`config.mk`:
```
export PLATFORM = asap7
export DESIGN_NAME = alu_req_arbiter
export DESIGN_NICKNAME = d
export VERILOG_FILES = /design/src/rtl/alu_pkg.sv /design/src/rtl/alu_arb_rr.sv /design/src/rtl/alu_req_arbiter.sv
export SDC_FILE = /design/constraint.sdc
export NUM_CORES = 1
export LEC_CHECK = 0
export BUFFER_PORTS_ARGS = -buffer_cell BUFx2_ASAP7_75t_R
export CAP_MARGIN = 10
export CORE_MARGIN = 1.5
export CORE_UTILIZATION = 23
export CORNER = BC
export CTS_CLUSTER_SIZE = 40
export DETAILED_ROUTE_END_ITERATION = 10
export HOLD_SLACK_MARGIN = 10.0
export SYNTH_ARGS = -nofsm -noshare
export SYNTH_HDL_FRONTEND = slang
export SYNTH_HIERARCHICAL = 1
export SYNTH_MINIMUM_KEEP_SIZE = 0
export SYNTH_SLANG_ARGS = --single-unit
```
`constraint.sdc`:
```
# times in ps, capacitances in fF
create_clock -name clk -period 274 [get_ports clk]
set_input_delay 54.8 -clock clk [delete_from_list [all_inputs] [get_ports clk]]
set_output_delay 54.8 -clock clk [all_outputs]
set_load 10 [all_outputs]
```
`src/rtl/alu_pkg.sv`:
```
// Shared types and constants for the two-requester ALU arbiter.
package alu_pkg;

    localparam int unsigned NUM_REQ = 2;
    localparam int unsigned DATA_W  = 32;
    localparam int unsigned OP_W    = 3;
    localparam int unsigned FLAG_W  = 4;

    typedef enum logic [OP_W-1:0] {
        OP_AND = 3'b000,
        OP_OR  = 3'b001,
        OP_ADD = 3'b100,
        OP_SUB = 3'b101
    } operation_t;

    typedef enum logic [1:0] {
        IDLE,
        ISSUE,
        WAIT,
        RESP
    } arb_state_t;

    function automatic logic is_legal_op(input logic [OP_W-1:0] op);
        return op inside {OP_AND, OP_OR, OP_ADD, OP_SUB};
    endfunction

endpackage

```
`src/rtl/alu_arb_rr.sv`:
```
// Two-way round-robin grant: a lone requester wins, a tie goes to the
// requester that did not win last time.
module alu_arb_rr
    import alu_pkg::*;
(
    input  logic [NUM_REQ-1:0] req_valid,
    input  logic               last_grant,
    output logic [NUM_REQ-1:0] grant
);

    always_comb begin
        grant = '0;
        case (req_valid)
            2'b01:   grant = 2'b01;
            2'b10:   grant = 2'b10;
            2'b11:   grant = last_grant ? 2'b01 : 2'b10;
            default: grant = '0;
        endcase
    end

endmodule

```
`src/rtl/alu_req_arbiter.sv`:
```
// Arbitrates two requesters onto one ALU, one command in flight, with a
// response timeout and per-requester one-cycle response pulses.
module alu_req_arbiter
    import alu_pkg::*;
#(
    parameter int unsigned TIMEOUT_CYC = 200
) (
    input  logic                      clk,
    input  logic                      rst_n,
    input  logic [NUM_REQ-1:0]        req_valid,
    output logic [NUM_REQ-1:0]        req_ready,
    input  logic [NUM_REQ*DATA_W-1:0] req_a,
    input  logic [NUM_REQ*DATA_W-1:0] req_b,
    input  logic [NUM_REQ*OP_W-1:0]   req_op,
    output logic                      alu_valid,
    input  logic                      alu_ready,
    output logic [DATA_W-1:0]         alu_a,
    output logic [DATA_W-1:0]         alu_b,
    output logic [OP_W-1:0]           alu_op,
    input  logic                      alu_rsp_valid,
    input  logic [DATA_W-1:0]         alu_c,
    input  logic [FLAG_W-1:0]         alu_flags,
    input  logic                      alu_err,
    output logic [NUM_REQ-1:0]        rsp_valid,
    output logic [DATA_W-1:0]         rsp_c,
    output logic [FLAG_W-1:0]         rsp_flags,
    output logic                      rsp_err,
    output logic                      rsp_timeout,
    output logic                      busy
);

    localparam int unsigned      TMR_W    = $clog2(TIMEOUT_CYC + 1);
    // The timer holds (cycles spent in ISSUE/WAIT - 1); this value marks the
    // last allowed cycle, in which a response still beats the timeout.
    localparam logic [TMR_W-1:0] TMR_LAST = TMR_W'(TIMEOUT_CYC - 1);

    arb_state_t          state_q, state_d;
    logic [TMR_W-1:0]    timer_q, timer_d;
    logic                last_grant_q, last_grant_d;
    logic                gnt_q, gnt_d;
    logic [DATA_W-1:0]   a_q, a_d;
    logic [DATA_W-1:0]   b_q, b_d;
    logic [OP_W-1:0]     op_q, op_d;
    logic [DATA_W-1:0]   rsp_c_q, rsp_c_d;
    logic [FLAG_W-1:0]   rsp_flags_q, rsp_flags_d;
    logic                rsp_err_q, rsp_err_d;
    logic                rsp_timeout_q, rsp_timeout_d;

    logic [NUM_REQ-1:0]  grant;
    logic                sel;
    logic                accept;
    logic [DATA_W-1:0]   sel_a;
    logic [DATA_W-1:0]   sel_b;
    logic [OP_W-1:0]     sel_op;

    alu_arb_rr u_arb (
        .req_valid  (req_valid),
        .last_grant (last_grant_q),
        .grant      (grant)
    );

    assign sel    = grant[1];
    assign accept = (state_q == IDLE) && |(req_valid & grant);
    assign sel_a  = sel ? req_a[2*DATA_W-1:DATA_W] : req_a[DATA_W-1:0];
    assign sel_b  = sel ? req_b[2*DATA_W-1:DATA_W] : req_b[DATA_W-1:0];
    assign sel_op = sel ? req_op[2*OP_W-1:OP_W]    : req_op[OP_W-1:0];

    always_comb begin
        // NOTE: every signal driven here gets a default first, so no path can infer a latch.
        state_d       = state_q;
        timer_d       = timer_q;
        last_grant_d  = last_grant_q;
        gnt_d         = gnt_q;
        a_d           = a_q;
        b_d           = b_q;
        op_d          = op_q;
        rsp_c_d       = rsp_c_q;
        rsp_flags_d   = rsp_flags_q;
        rsp_err_d     = rsp_err_q;
        rsp_timeout_d = rsp_timeout_q;

        case (state_q)
            IDLE: begin
                if (accept) begin
                    gnt_d        = sel;
                    last_grant_d = sel;
                    a_d          = sel_a;
                    b_d          = sel_b;
                    op_d         = sel_op;
                    timer_d      = '0;
                    if (is_legal_op(sel_op)) begin
                        state_d = ISSUE;
                    end else begin
                        state_d       = RESP;
                        rsp_c_d       = '0;
                        rsp_flags_d   = '0;
                        rsp_err_d     = 1'b1;
                        rsp_timeout_d = 1'b0;
                    end
                end
            end
            ISSUE, WAIT: begin
                if (state_q == WAIT && alu_rsp_valid) begin
                    state_d       = RESP;
                    rsp_c_d       = alu_c;
                    rsp_flags_d   = alu_flags;
                    rsp_err_d     = alu_err;
                    rsp_timeout_d = 1'b0;
                end else if (timer_q == TMR_LAST) begin
                    state_d       = RESP;
                    rsp_c_d       = '0;
                    rsp_flags_d   = '0;
                    rsp_err_d     = 1'b1;
                    rsp_timeout_d = 1'b1;
                end else begin
                    timer_d = timer_q + TMR_W'(1);
                    if (state_q == ISSUE && alu_ready) begin
                        state_d = WAIT;
                    end
                end
            end
            RESP:    state_d = IDLE;
            default: state_d = IDLE;
        endcase
    end

    // NOTE: sequential state uses non-blocking assignments so all flops update together.
    always_ff @(posedge clk or negedge rst_n) begin
        if (!rst_n) begin
            state_q       <= IDLE;
            timer_q       <= '0;
            last_grant_q  <= 1'b1;
            gnt_q         <= 1'b0;
            a_q           <= '0;
            b_q           <= '0;
            op_q          <= '0;
            rsp_c_q       <= '0;
            rsp_flags_q   <= '0;
            rsp_err_q     <= 1'b0;
            rsp_timeout_q <= 1'b0;
        end else begin
            state_q       <= state_d;
            timer_q       <= timer_d;
            last_grant_q  <= last_grant_d;
            gnt_q         <= gnt_d;
            a_q           <= a_d;
            b_q           <= b_d;
            op_q          <= op_d;
            rsp_c_q       <= rsp_c_d;
            rsp_flags_q   <= rsp_flags_d;
            rsp_err_q     <= rsp_err_d;
            rsp_timeout_q <= rsp_timeout_d;
        end
    end

    // req_ready is combinational from req_valid, so it is also gated by reset.
    assign req_ready   = (state_q == IDLE && rst_n) ? grant : '0;
    assign busy        = (state_q != IDLE);
    assign alu_valid   = (state_q == ISSUE);
    assign alu_a       = a_q;
    assign alu_b       = b_q;
    assign alu_op      = op_q;
    assign rsp_valid   = (state_q == RESP) ? (gnt_q ? 2'b10 : 2'b01) : '0;
    assign rsp_c       = (state_q == RESP) ? rsp_c_q       : '0;
    assign rsp_flags   = (state_q == RESP) ? rsp_flags_q   : '0;
    assign rsp_err     = (state_q == RESP) ? rsp_err_q     : 1'b0;
    assign rsp_timeout = (state_q == RESP) ? rsp_timeout_q : 1'b0;

endmodule

```
==> results of run 1 <==
cell type report:
| cell class | count | area, um^2 |
|---|---|---|
| Clock buffer | 23 | 4.01 |
| Clock inverter | 8 | 0.627 |
| Fill cell | 1919 | 265 |
| Inverter | 182 | 8.00 |
| Multi-Input combinational cell | 341 | 36.3 |
| Sequential cell | 117 | 44.4 |
| Tap cell | 146 | 4.26 |
| Tie cell | 117 | 5.12 |
| Timing Repair Buffer | 347 | 27.0 |
worst min-delay path by stage:
stage | from | endpoint | depth (start not counted)
after global routing | alu_err | rsp_err_q$_DFFE_PN0P_ | 4
after global placement | alu_b[23]$_DFFE_PN0P_ | alu_b[23]$_DFFE_PN0P_ | 1
after floorplan | rst_n | last_grant_q$_DFFE_PN1P_ | 0
final | alu_err | rsp_err_q$_DFFE_PN0P_ | 4
after CTS | alu_err | rsp_err_q$_DFFE_PN0P_ | 4
after detailed placement | alu_b[5]$_DFFE_PN0P_ | alu_b[5]$_DFFE_PN0P_ | 1
sequential cells by signal, summed over array words and instances (netlist names):
register	cells
rsp_err_q	1
rsp_timeout_q	1
alu_a	32
last_grant_q	1
alu_b	32
alu_op	3
gnt_q	1
state_q	2
rsp_flags_q	4
rsp_c_q	32
timer_q	8
tightest hold or removal path, delay by kind of cell:
kind | cells | cell delay (ps)
compound gates | 1 | 7
buf+inv | 3 | 28
logic make-up after synthesis:
| logic type | after synthesis | share of synthesized area (%) |
|---|---|---|
| AND/OR/NAND/NOR | 133 | 12.7 |
| XOR/XNOR | 1 | 0.173 |
| other | 1 | 0.0472 |
| buffers and inverters | 231 | 13.1 |
| flip-flops | 117 | 47.9 |
| AO/OA/AOI/OAI | 207 | 26.1 |
cell usage in the layout, fill, tap and decap left out, types with 2 or more instances in the layout:
cell / count
BUFx6f: 5
NAND2x2: 3
INVx4: 3
DFFASRHQNx1: 117
BUFx2: 315
OR2x2: 2
INVx1: 180
OA21x2: 10
AO21x1: 9
BUFx3: 27
OAI21x1: 8
AND3x1: 5
BUFx8: 2
AO32x2: 18
AOI21x1: 69
OR3x1: 2
AO22x1: 5
BUFx24: 2
AND2x2: 4
NOR2x1: 43
AO32x1: 18
TIEHIx1: 117
NAND2x1: 68
AOI22x1: 2
BUFx10: 17
OR4x1: 4
INVx3: 6
OA211x2: 67
power breakdown:
part           leakage, nW  switching [mW]  total [mW]  internal, mW
registers             13.8           0.234        1.27          1.03
clock network         4.13           0.284       0.696         0.411
logic                 47.1            1.55        2.33         0.779
what timing repair did:
action | in CTS | in global routing
endpoints found under the hold margin | 52 | 0
hold buffers | 39 | 0
resized for setup | 4 | 18
setup endpoints to repair | 25 | 64
setup buffers | 0 | 3
per-layer routing:
layer  share of wire, %  up-vias
M1                    -     2968
M2                   36     4092
M3                   42      556
M4                   16      129
M5                  5.1        0
M6                    0        0
M7                    0        -
==> qor.csv, run 1 <==
metric,value,unit
CTS sink count,117,
All-Layer GR Usage,6.06,%
endpoints failing setup,27,
leakage,65.0,nW
# DRC,0,
Worst-path clk slew,11,ps
grt M3 use,10.3,%
cell row count,73,
setup tns final,-251,ps
Pwr per Cell Area,33100,mW/mm^2
length of routed M4 wiring,444,um
Tcrit/Tclk final,106,%
CTS tree,built,
Worst slew margin,18.9,%
Synth top area share,47.9,%
"Seq/Total Area, Yosys",47.9,%
wire per inst,2.11,um
Max Slew Vio Count,0,
cts bufs inserted,17,
Synth Register Bits,117,
Max Cap Viol,0,
Chip Width,23.1,um
M2 wire length,980,um
cell depth of the worst setup path,7,
M2 global-route usage,12.8,%
synth top area cells,"DFFASRHQNx1 48%, AOI21x1 8.7%, INVx1 8.5%, OA211x2 8.4%, NAND2x1 6.6%",
Setup WS pre-CTS,24.5,ps
FMAX,3.45,GHz
Die Y,23.1,um
Max VDD drop,0.00611,V
grt peak-use layer,M2,
final WL,2710,um
Clock Latency Late Sink,63,ps
largest delay contributor family on the critical path,compound AO/OA/AOI/OAI gates,
RePlAce Congestion,0.538,
CP max-delay cell,OA211x2,
M4 Use GR,4.70,%
n_diodes,0,
nets@finish,1300,
Hold Fails Final Rpt,0,
"Top FF cell, synth",DFFASRHQNx1,
clk buf depth,2,
worst path arrival time,337,ps
Pwr Total,4.29,mW
Initial Utilization,23.5,%
Final min period,290,ps
Finished Layout Cells,1281,
post-synth top area cell,DFFASRHQNx1,
Setup CP Type,reg2reg,
via count,7745,
worst r2r path cells,7,
fin worst setup slack,-15.9,ps
final hold slack,16.0,ps
Placed Area,121,um^2
I/O Buffers,287,
clock skew,3.93,ps
largest net degree at the start of global routing,133,
Yosys cell types,28,
fraction of layout cells with a size suffix above 1,42.8,%
placed cells,1207,
clock root cell,BUFx4,
design area,130,um^2
max incr delay on CP,54,ps
Crit Reg-Reg Startpoint,last_grant_q$_DFFE_PN1P_,
Ys Warns,33,
crit end category,flop,
vias per cell,6.05,
Post-Synthesis Cells,690,
Slew @ Worst Pin,259,ps
M3 wire len,1140,um
startpoint types,flop,
first-pass GRT wire length,4050,um
I/O Pins,288,
CP Buf/Inv Count,4,
Hold Crit Class,in2reg,
die area,532,um^2
average cell area after synthesis,0.134,um^2
Commonest cells post-synth,"181 x INVx1, 117 x DFFASRHQNx1, 70 x NAND2x1, 69 x AOI21x1, 67 x OA211x2",
crit-path max FO,126,
P&R area growth vs syn,40.0,%
TritonRoute pass-1 iters,4,
Critical Path RT,321,ps
crit path to,alu_a[10]$_DFFE_PN0P_,
CP Launch Point,last_grant_q$_DFFE_PN1P_,
core area,395,um^2
final core utilization,32.8,%
synthesized area,92.6,um^2
"Async S/R FF share, synth",100,%
HPWL Detailed,2060,um
failing checks,negative setup slack,
most numerous cell in the Yosys netlist,INVx1,
initial DRC count,170,
antenna-violating nets left,0,
terminus of the critical flop-to-flop path,alu_a[10]$_DFFE_PN0P_,
vias in the first global route,7261,
CP Cell Sequence,INVx1 > AOI21x1 > INVx3 > BUFx24 > BUFx24 > OA211x2 > AOI21x1,
outcome,"finished, violations left",
CTS H-tree depth,4,
grt total ovfl,0,
R2R Setup Slk,-16,ps
No activity file was read; power rests on OpenSTA's default activity.
==> run 2, diff against run 1 <==
Settings changed: SETUP_SLACK_MARGIN set to 2.0.
==> run 2 against run 1 <==
Compared with the run above: register-to-register slack worse by 2 ps; critical path type unchanged; final area up 0.19%; the run still ends with negative setup slack unresolved; critical endpoint unchanged; global-route usage unchanged; largest power group unchanged.
==> qor.csv, run 2 (synthesis results as in run 1) <==
metric,value,unit,change
Placed Area,121,um^2,unchanged
CTS sink count,117,,unchanged
Worst-path clk slew,11,ps,about the same
Cell Int Power,2.23,mW,+0.30%
crit-path max FO,126,,unchanged
wire per inst,2.11,um,about the same
leakage,65.5,nW,+0.79%
Slew @ Worst Pin,265,ps,+5.52 ps
Hold Crit Class,in2reg,,
fin worst setup slack,-18.2,ps,-2.37 ps
Die Y,23.1,um,unchanged
initial DRC count,181,,+6.5%
CP max-delay cell,OA211x2,,
Comb pwr share,54.3,%,about the same
largest delay contributor family on the critical path,compound AO/OA/AOI/OAI gates,,
P&R area growth vs syn,40.2,%,
antenna-violating nets left,0,,unchanged
Hold Fails Final Rpt,0,,unchanged
startpoint types,flop,,
via count,7787,,+0.54%
All-Layer GR Usage,6.06,%,unchanged
final core utilization,32.9,%,+0.063 points
fraction of layout cells with a size suffix above 1,42.9,%,+0.088 points
CP Cell Sequence,INVx1 > AOI21x1 > INVx3 > BUFx24 > BUFx24 > OA211x2 > AOI21x1,,
most frequent cells in the layout,"299 x BUFx2, 179 x INVx1, 117 x DFFASRHQNx1, 117 x TIEHIx1, 69 x AOI21x1",,
largest net degree at the start of global routing,133,,unchanged
die area,532,um^2,unchanged
CTS tree,built,,
multi-input combinational cell area,36.3,um^2,unchanged
Pwr per Cell Area,33100,mW/mm^2,about the same
setup tns final,-307,ps,-55.9 ps
placed cells,1207,,unchanged
FILL cells,1920,,+0.052%
cell row count,73,,unchanged
Seq pwr share,29.5,%,about the same
first-pass GRT wire length,4050,um,unchanged
final hold slack,16.1,ps,+0.0958 ps
vias per cell,6.08,,+0.54%
# DRC,0,,unchanged
"commonest non-fill, non-tap cell in the layout",BUFx2,,
endpoints failing setup,28,,+3.7%
Tcrit/Tclk final,107,%,+0.86 points
cts bufs inserted,17,,unchanged
Max VDD drop,0.00612,V,+0.13%
FF+latch area,44.4,um^2,unchanged
max incr delay on CP,55,ps,about the same
worst path arrival time,339,ps,+2 ps
Clock Latency Late Sink,63,ps,about the same
Max Slew Vio Count,0,,unchanged
TritonRoute pass-1 iters,4,,unchanged
Max Cap Viol,0,,unchanged
I/O Buffers,287,,unchanged
Final min period,292,ps,+2.37 ps
I/O Pins,288,,unchanged
n_diodes,0,,unchanged
unrepaired setup endpoints after global routing,true,,
Setup CP Type,reg2reg,,
Worst slew margin,17.2,%,-1.7 points
CTS H-tree depth,4,,unchanged
Net Sw Power,2.07,mW,about the same
failing checks,negative setup slack,,
Critical Path RT,321,ps,about the same
Net Sw Frac,48.1,%,-0.070 points
Chip Width,23.1,um,unchanged
FMAX,3.42,GHz,-0.81%
CP Buf/Inv Count,4,,unchanged
HPWL Detailed,2060,um,unchanged
outcome,"finished, violations left",,
design area,130,um^2,+0.19%
clock root cell,BUFx4,,
core area,395,um^2,unchanged
Initial Utilization,23.5,%,unchanged
Finished Layout Cells,1281,,unchanged
vias in the first global route,7261,,unchanged
RePlAce Congestion,0.538,,unchanged
crit end category,flop,,
clk buf depth,2,,unchanged
clock share of power,16.2,%,about the same
nets@finish,1300,,unchanged
final WL,2710,um,about the same
clock skew,3.96,ps,+0.0361 ps
grt total ovfl,0,,unchanged
run 2: changes by cell type in the layout (fill, tap and decap cells not counted):
| cell | previous run | this run |
|---|---|---|
| INVx1 | 180 | 179 |
| INVx2 | 1 | 2 |
| BUFx3 | 27 | 43 |
| BUFx2 | 315 | 299 |
run 2: power groups by stage:
stage / Combinational [mW] / Sequential, mW / Clock (mW)
2_1_floorplan: 1.92 / 1.24 / 0
3_3_place_gp: 2.28 / 1.28 / 0
3_5_place_dp: 2.29 / 1.28 / 0
4_1_cts: 2.32 / 1.27 / 0.710
5_1_grt: 2.43 / 1.29 / 0.734
6_report: 2.33 / 1.27 / 0.696
run 2: worst reg2reg max path: stages (launching register included):
cell,delay [ps]
DFFASRHQNx1,39
INVx1,12
AOI21x1,20
INVx3,11
BUFx24,21
BUFx24,29
OA211x2,136
AOI21x1,10
run 2: layout make-up:
cell class | instances | area share (%)
clock buffer | 23 | 3.09
clock inverter | 8 | 0.483
inverter | 182 | 6.17
multi-input combinational | 341 | 28.0
sequential | 117 | 34.1
tap | 146 | 3.28
tie | 117 | 3.94
timing repair buffer | 347 | 20.9
run 2: through the flow:
stage               worst slack (ps)  power, mW
floorplan                       57.5       3.16
finish                         -18.2       4.30
detailed placement              24.5       3.57
global placement                26.0       3.56
global route                   -1.30       4.45
CTS                             3.20       4.30
run 2: path summary, 6_finish.rpt:
kind | start | to | slack (ps) | cells past startpoint
max | last_grant_q$_DFFE_PN1P_ | alu_a[10]$_DFFE_PN0P_ | -18 | 7
min | alu_err | rsp_err_q$_DFFE_PN0P_ | 16 | 4
max reg2reg | last_grant_q$_DFFE_PN1P_ | alu_a[10]$_DFFE_PN0P_ | -18 | 7
min reg2reg | alu_a[14]$_DFFE_PN0P_ | alu_a[14]$_DFFE_PN0P_ | 39 | 1
max in group asynchronous | rst_n | last_grant_q$_DFFE_PN1P_ | 178 | 3
min in group asynchronous | rst_n | alu_a[11]$_DFFE_PN0P_ | 19 | 3
run 2: routing by layer:
layer	GRT usage (%)	vias up	wire length [um]
M2	12.8	4134	982
M7	0	-	0
M5	2.32	0	136
M4	4.70	133	448
M1	-	2968	-
M3	10.3	552	1140
M6	0	0	0
run 2: timing repair:
item | 4_1_cts | 5_1_grt
hold buffers | 39 | 0
setup buffers | 0 | 3
endpoints found under the hold margin | 52 | 0
gates resized for setup | 6 | 33
setup endpoints to repair | 25 | 57
==> run 3, diff against run 2 <==
Settings changed: PLACE_DENSITY_LB_ADDON set to 0.15, SLEW_MARGIN set to 20.
==> run 3 against run 2 <==
Compared with the run above: the flow now finishes without violations; sequential power hardly changed; final area is 0.24% higher; power is 2.0% higher; maximum frequency is 10% higher; first-iteration DRC count is 64% lower; combinational power hardly changed; die area stayed put; utilization is 0.077 points higher; critical endpoint is now rsp_c[9]; largest power group unchanged.
==> qor.csv, run 3 (synthesis results as in run 1) <==
metric,value,unit,change
I/O Pins,288,,unchanged
n_diodes,0,,unchanged
Clock Latency Late Sink,62,ps,about the same
final WL,2860,um,+5.6%
unrepaired setup endpoints after global routing,false,,
HPWL Detailed,2170,um,+5.0%
M4 Use GR,5.20,%,+0.50 points
crit end category,output pin,,
cts bufs inserted,17,,unchanged
leakage,65.4,nW,-0.18%
crit-path max FO,24,,-81%
Hold Path Stages,4,,unchanged
FF+latch area,44.4,um^2,unchanged
Final min period,265,ps,-27.7 ps
"commonest non-fill, non-tap cell in the layout",BUFx2,,
clock skew,3.26,ps,-0.707 ps
M2 global-route usage,13.3,%,+0.49 points
TritonRoute pass-1 iters,4,,unchanged
setup tns final,0,ps,+307 ps
vias in the first global route,7388,,+1.7%
Die Y,23.1,um,unchanged
Max VDD drop,0.00551,V,-10%
Crit Reg-Reg Startpoint,state_q[1]$_DFFE_PN0P_,,
endpoints failing setup,0,,-100%
# DRC,0,,unchanged
Critical Path RT,219,ps,-101 ps
terminus of the critical flop-to-flop path,rsp_c_q[20]$_DFFE_PN0P_,,
Worst-path clk slew,10,ps,about the same
Hold Crit Class,in2reg,,
cell row count,73,,unchanged
RePlAce Congestion,0.545,,+1.3%
outcome,completed,,
All-Layer GR Usage,6.52,%,+0.47 points
cell depth of the worst setup path,4,,-3
Setup CP Type,reg2out,,
initial DRC count,65,,-64%
wire per inst,2.23,um,+5.5%
CP Cell Sequence,OR2x6 > BUFx10 > NOR2x1 > BUFx4f,,
worst path arrival time,210,ps,-129 ps
worst r2r path cells,8,,+1
Chip Width,23.1,um,unchanged
core area,395,um^2,unchanged
clock root cell,BUFx4,,
CTS tree,built,,
Max Cap Viol,0,,unchanged
grt total ovfl,0,,unchanged
grt peak-use layer,M2,,
first-pass GRT wire length,4310,um,+6.5%
CTS sink count,117,,unchanged
vias per cell,6.02,,-1.0%
fraction of layout cells with a size suffix above 1,43.1,%,+0.23 points
CP Buf/Inv Count,2,,-2
nets@finish,1302,,+0.15%
CP Launch Point,state_q[0]$_DFFE_PN0P_,,
Hold Fails Final Rpt,0,,unchanged
via count,7715,,-0.92%
largest delay contributor family on the critical path,flip-flops,,
grt M3 use,10.9,%,+0.58 points
CP max-delay cell,DFFASRHQNx1,,
CTS H-tree depth,4,,unchanged
Tcrit/Tclk final,96.5,%,-10 points
max incr delay on CP,49,ps,-6 ps
multi-input combinational cell area,36.4,um^2,+0.32%
final core utilization,33.0,%,+0.077 points
R2R Setup Slk,20,ps,+39 ps
crit path to,rsp_c[9],,
Slew @ Worst Pin,210,ps,-55.0 ps
largest net degree at the start of global routing,112,,-16%
clk buf depth,2,,unchanged
Max Slew Vio Count,0,,unchanged
most frequent cells in the layout,"310 x BUFx2, 179 x INVx1, 117 x DFFASRHQNx1, 117 x TIEHIx1, 69 x AOI21x1",,
P&R area growth vs syn,40.6,%,
antenna-violating nets left,0,,unchanged
final hold slack,15.9,ps,-0.180 ps
FMAX,3.78,GHz,+10%
FILL cells,2060,,+7.3%
startpoint types,flop,,
die area,532,um^2,unchanged
Initial Utilization,23.5,%,unchanged
Pwr per Cell Area,33700,mW/mm^2,+1.8%
I/O Buffers,287,,unchanged
Worst slew margin,34.4,%,+17 points
## run 3: worst min path at each step
stage	slack [ps]	end	startpoint
after floorplan	29	last_grant_q$_DFFE_PN1P_	rst_n
after global placement	39	alu_b[14]$_DFFE_PN0P_	alu_b[14]$_DFFE_PN0P_
after detailed placement	39	alu_a[0]$_DFFE_PN0P_	alu_a[0]$_DFFE_PN0P_
after CTS	12	rsp_err_q$_DFFE_PN0P_	alu_err
after global routing	12	rsp_err_q$_DFFE_PN0P_	alu_err
final	16	rsp_err_q$_DFFE_PN0P_	alu_err
## run 3: repair_timing
item	in CTS	in global routing
hold buffers	39	0
endpoints found under the setup margin	37	37
pin swaps	0	1
resized for setup	4	29
endpoints found under the hold margin	43	0
setup buffers	2	3
## run 3: area by class of cell
cell class / count / share of cell area, %
repair buffers: 349 / 20.5
flip-flops and latches: 117 / 34.1
clock buffers: 29 / 4.02
well taps: 146 / 3.27
inverters: 182 / 6.16
multi-input cells: 341 / 28.0
tie cells: 117 / 3.93
clock inverters: 1 / 0.0560
## run 3: report_power, final
group / leakage [nW] / total [mW] / switching, mW / internal (mW)
registers: 13.8 / 1.27 / 0.234 / 1.03
logic: 46.8 / 2.33 / 1.56 / 0.772
clock network: 4.88 / 0.783 / 0.264 / 0.519
total: 65.4 / 4.38 / 2.06 / 2.33
## run 3: worst min-delay path, cell delays in order
cell     delay (ps)
BUFx2            10
BUFx2            12
INVx1             6
AOI22x1           6
## run 3: layer usage
metal | up-vias | routed length, um
M7 | - | 0
M3 | 492 | 1150
M4 | 136 | 445
M5 | 0 | 201
M6 | 0 | 0
M1 | 2971 | -
M2 | 4116 | 1060
## run 3: metrics by stage
step / cells / power (mW) / cell area, um^2 / setup WS, ps
detailed placement: 1208 / 3.58 / 121 / 19.4
finish: 1282 / 4.38 / 130 / 9.47
global placement: 1208 / 3.58 / 121 / 20.4
CTS: 1279 / 4.40 / 129 / 1.33
floorplan: 806 / 3.16 / 97.7 / 57.5
global route: 1282 / 4.55 / 130 / 0.243
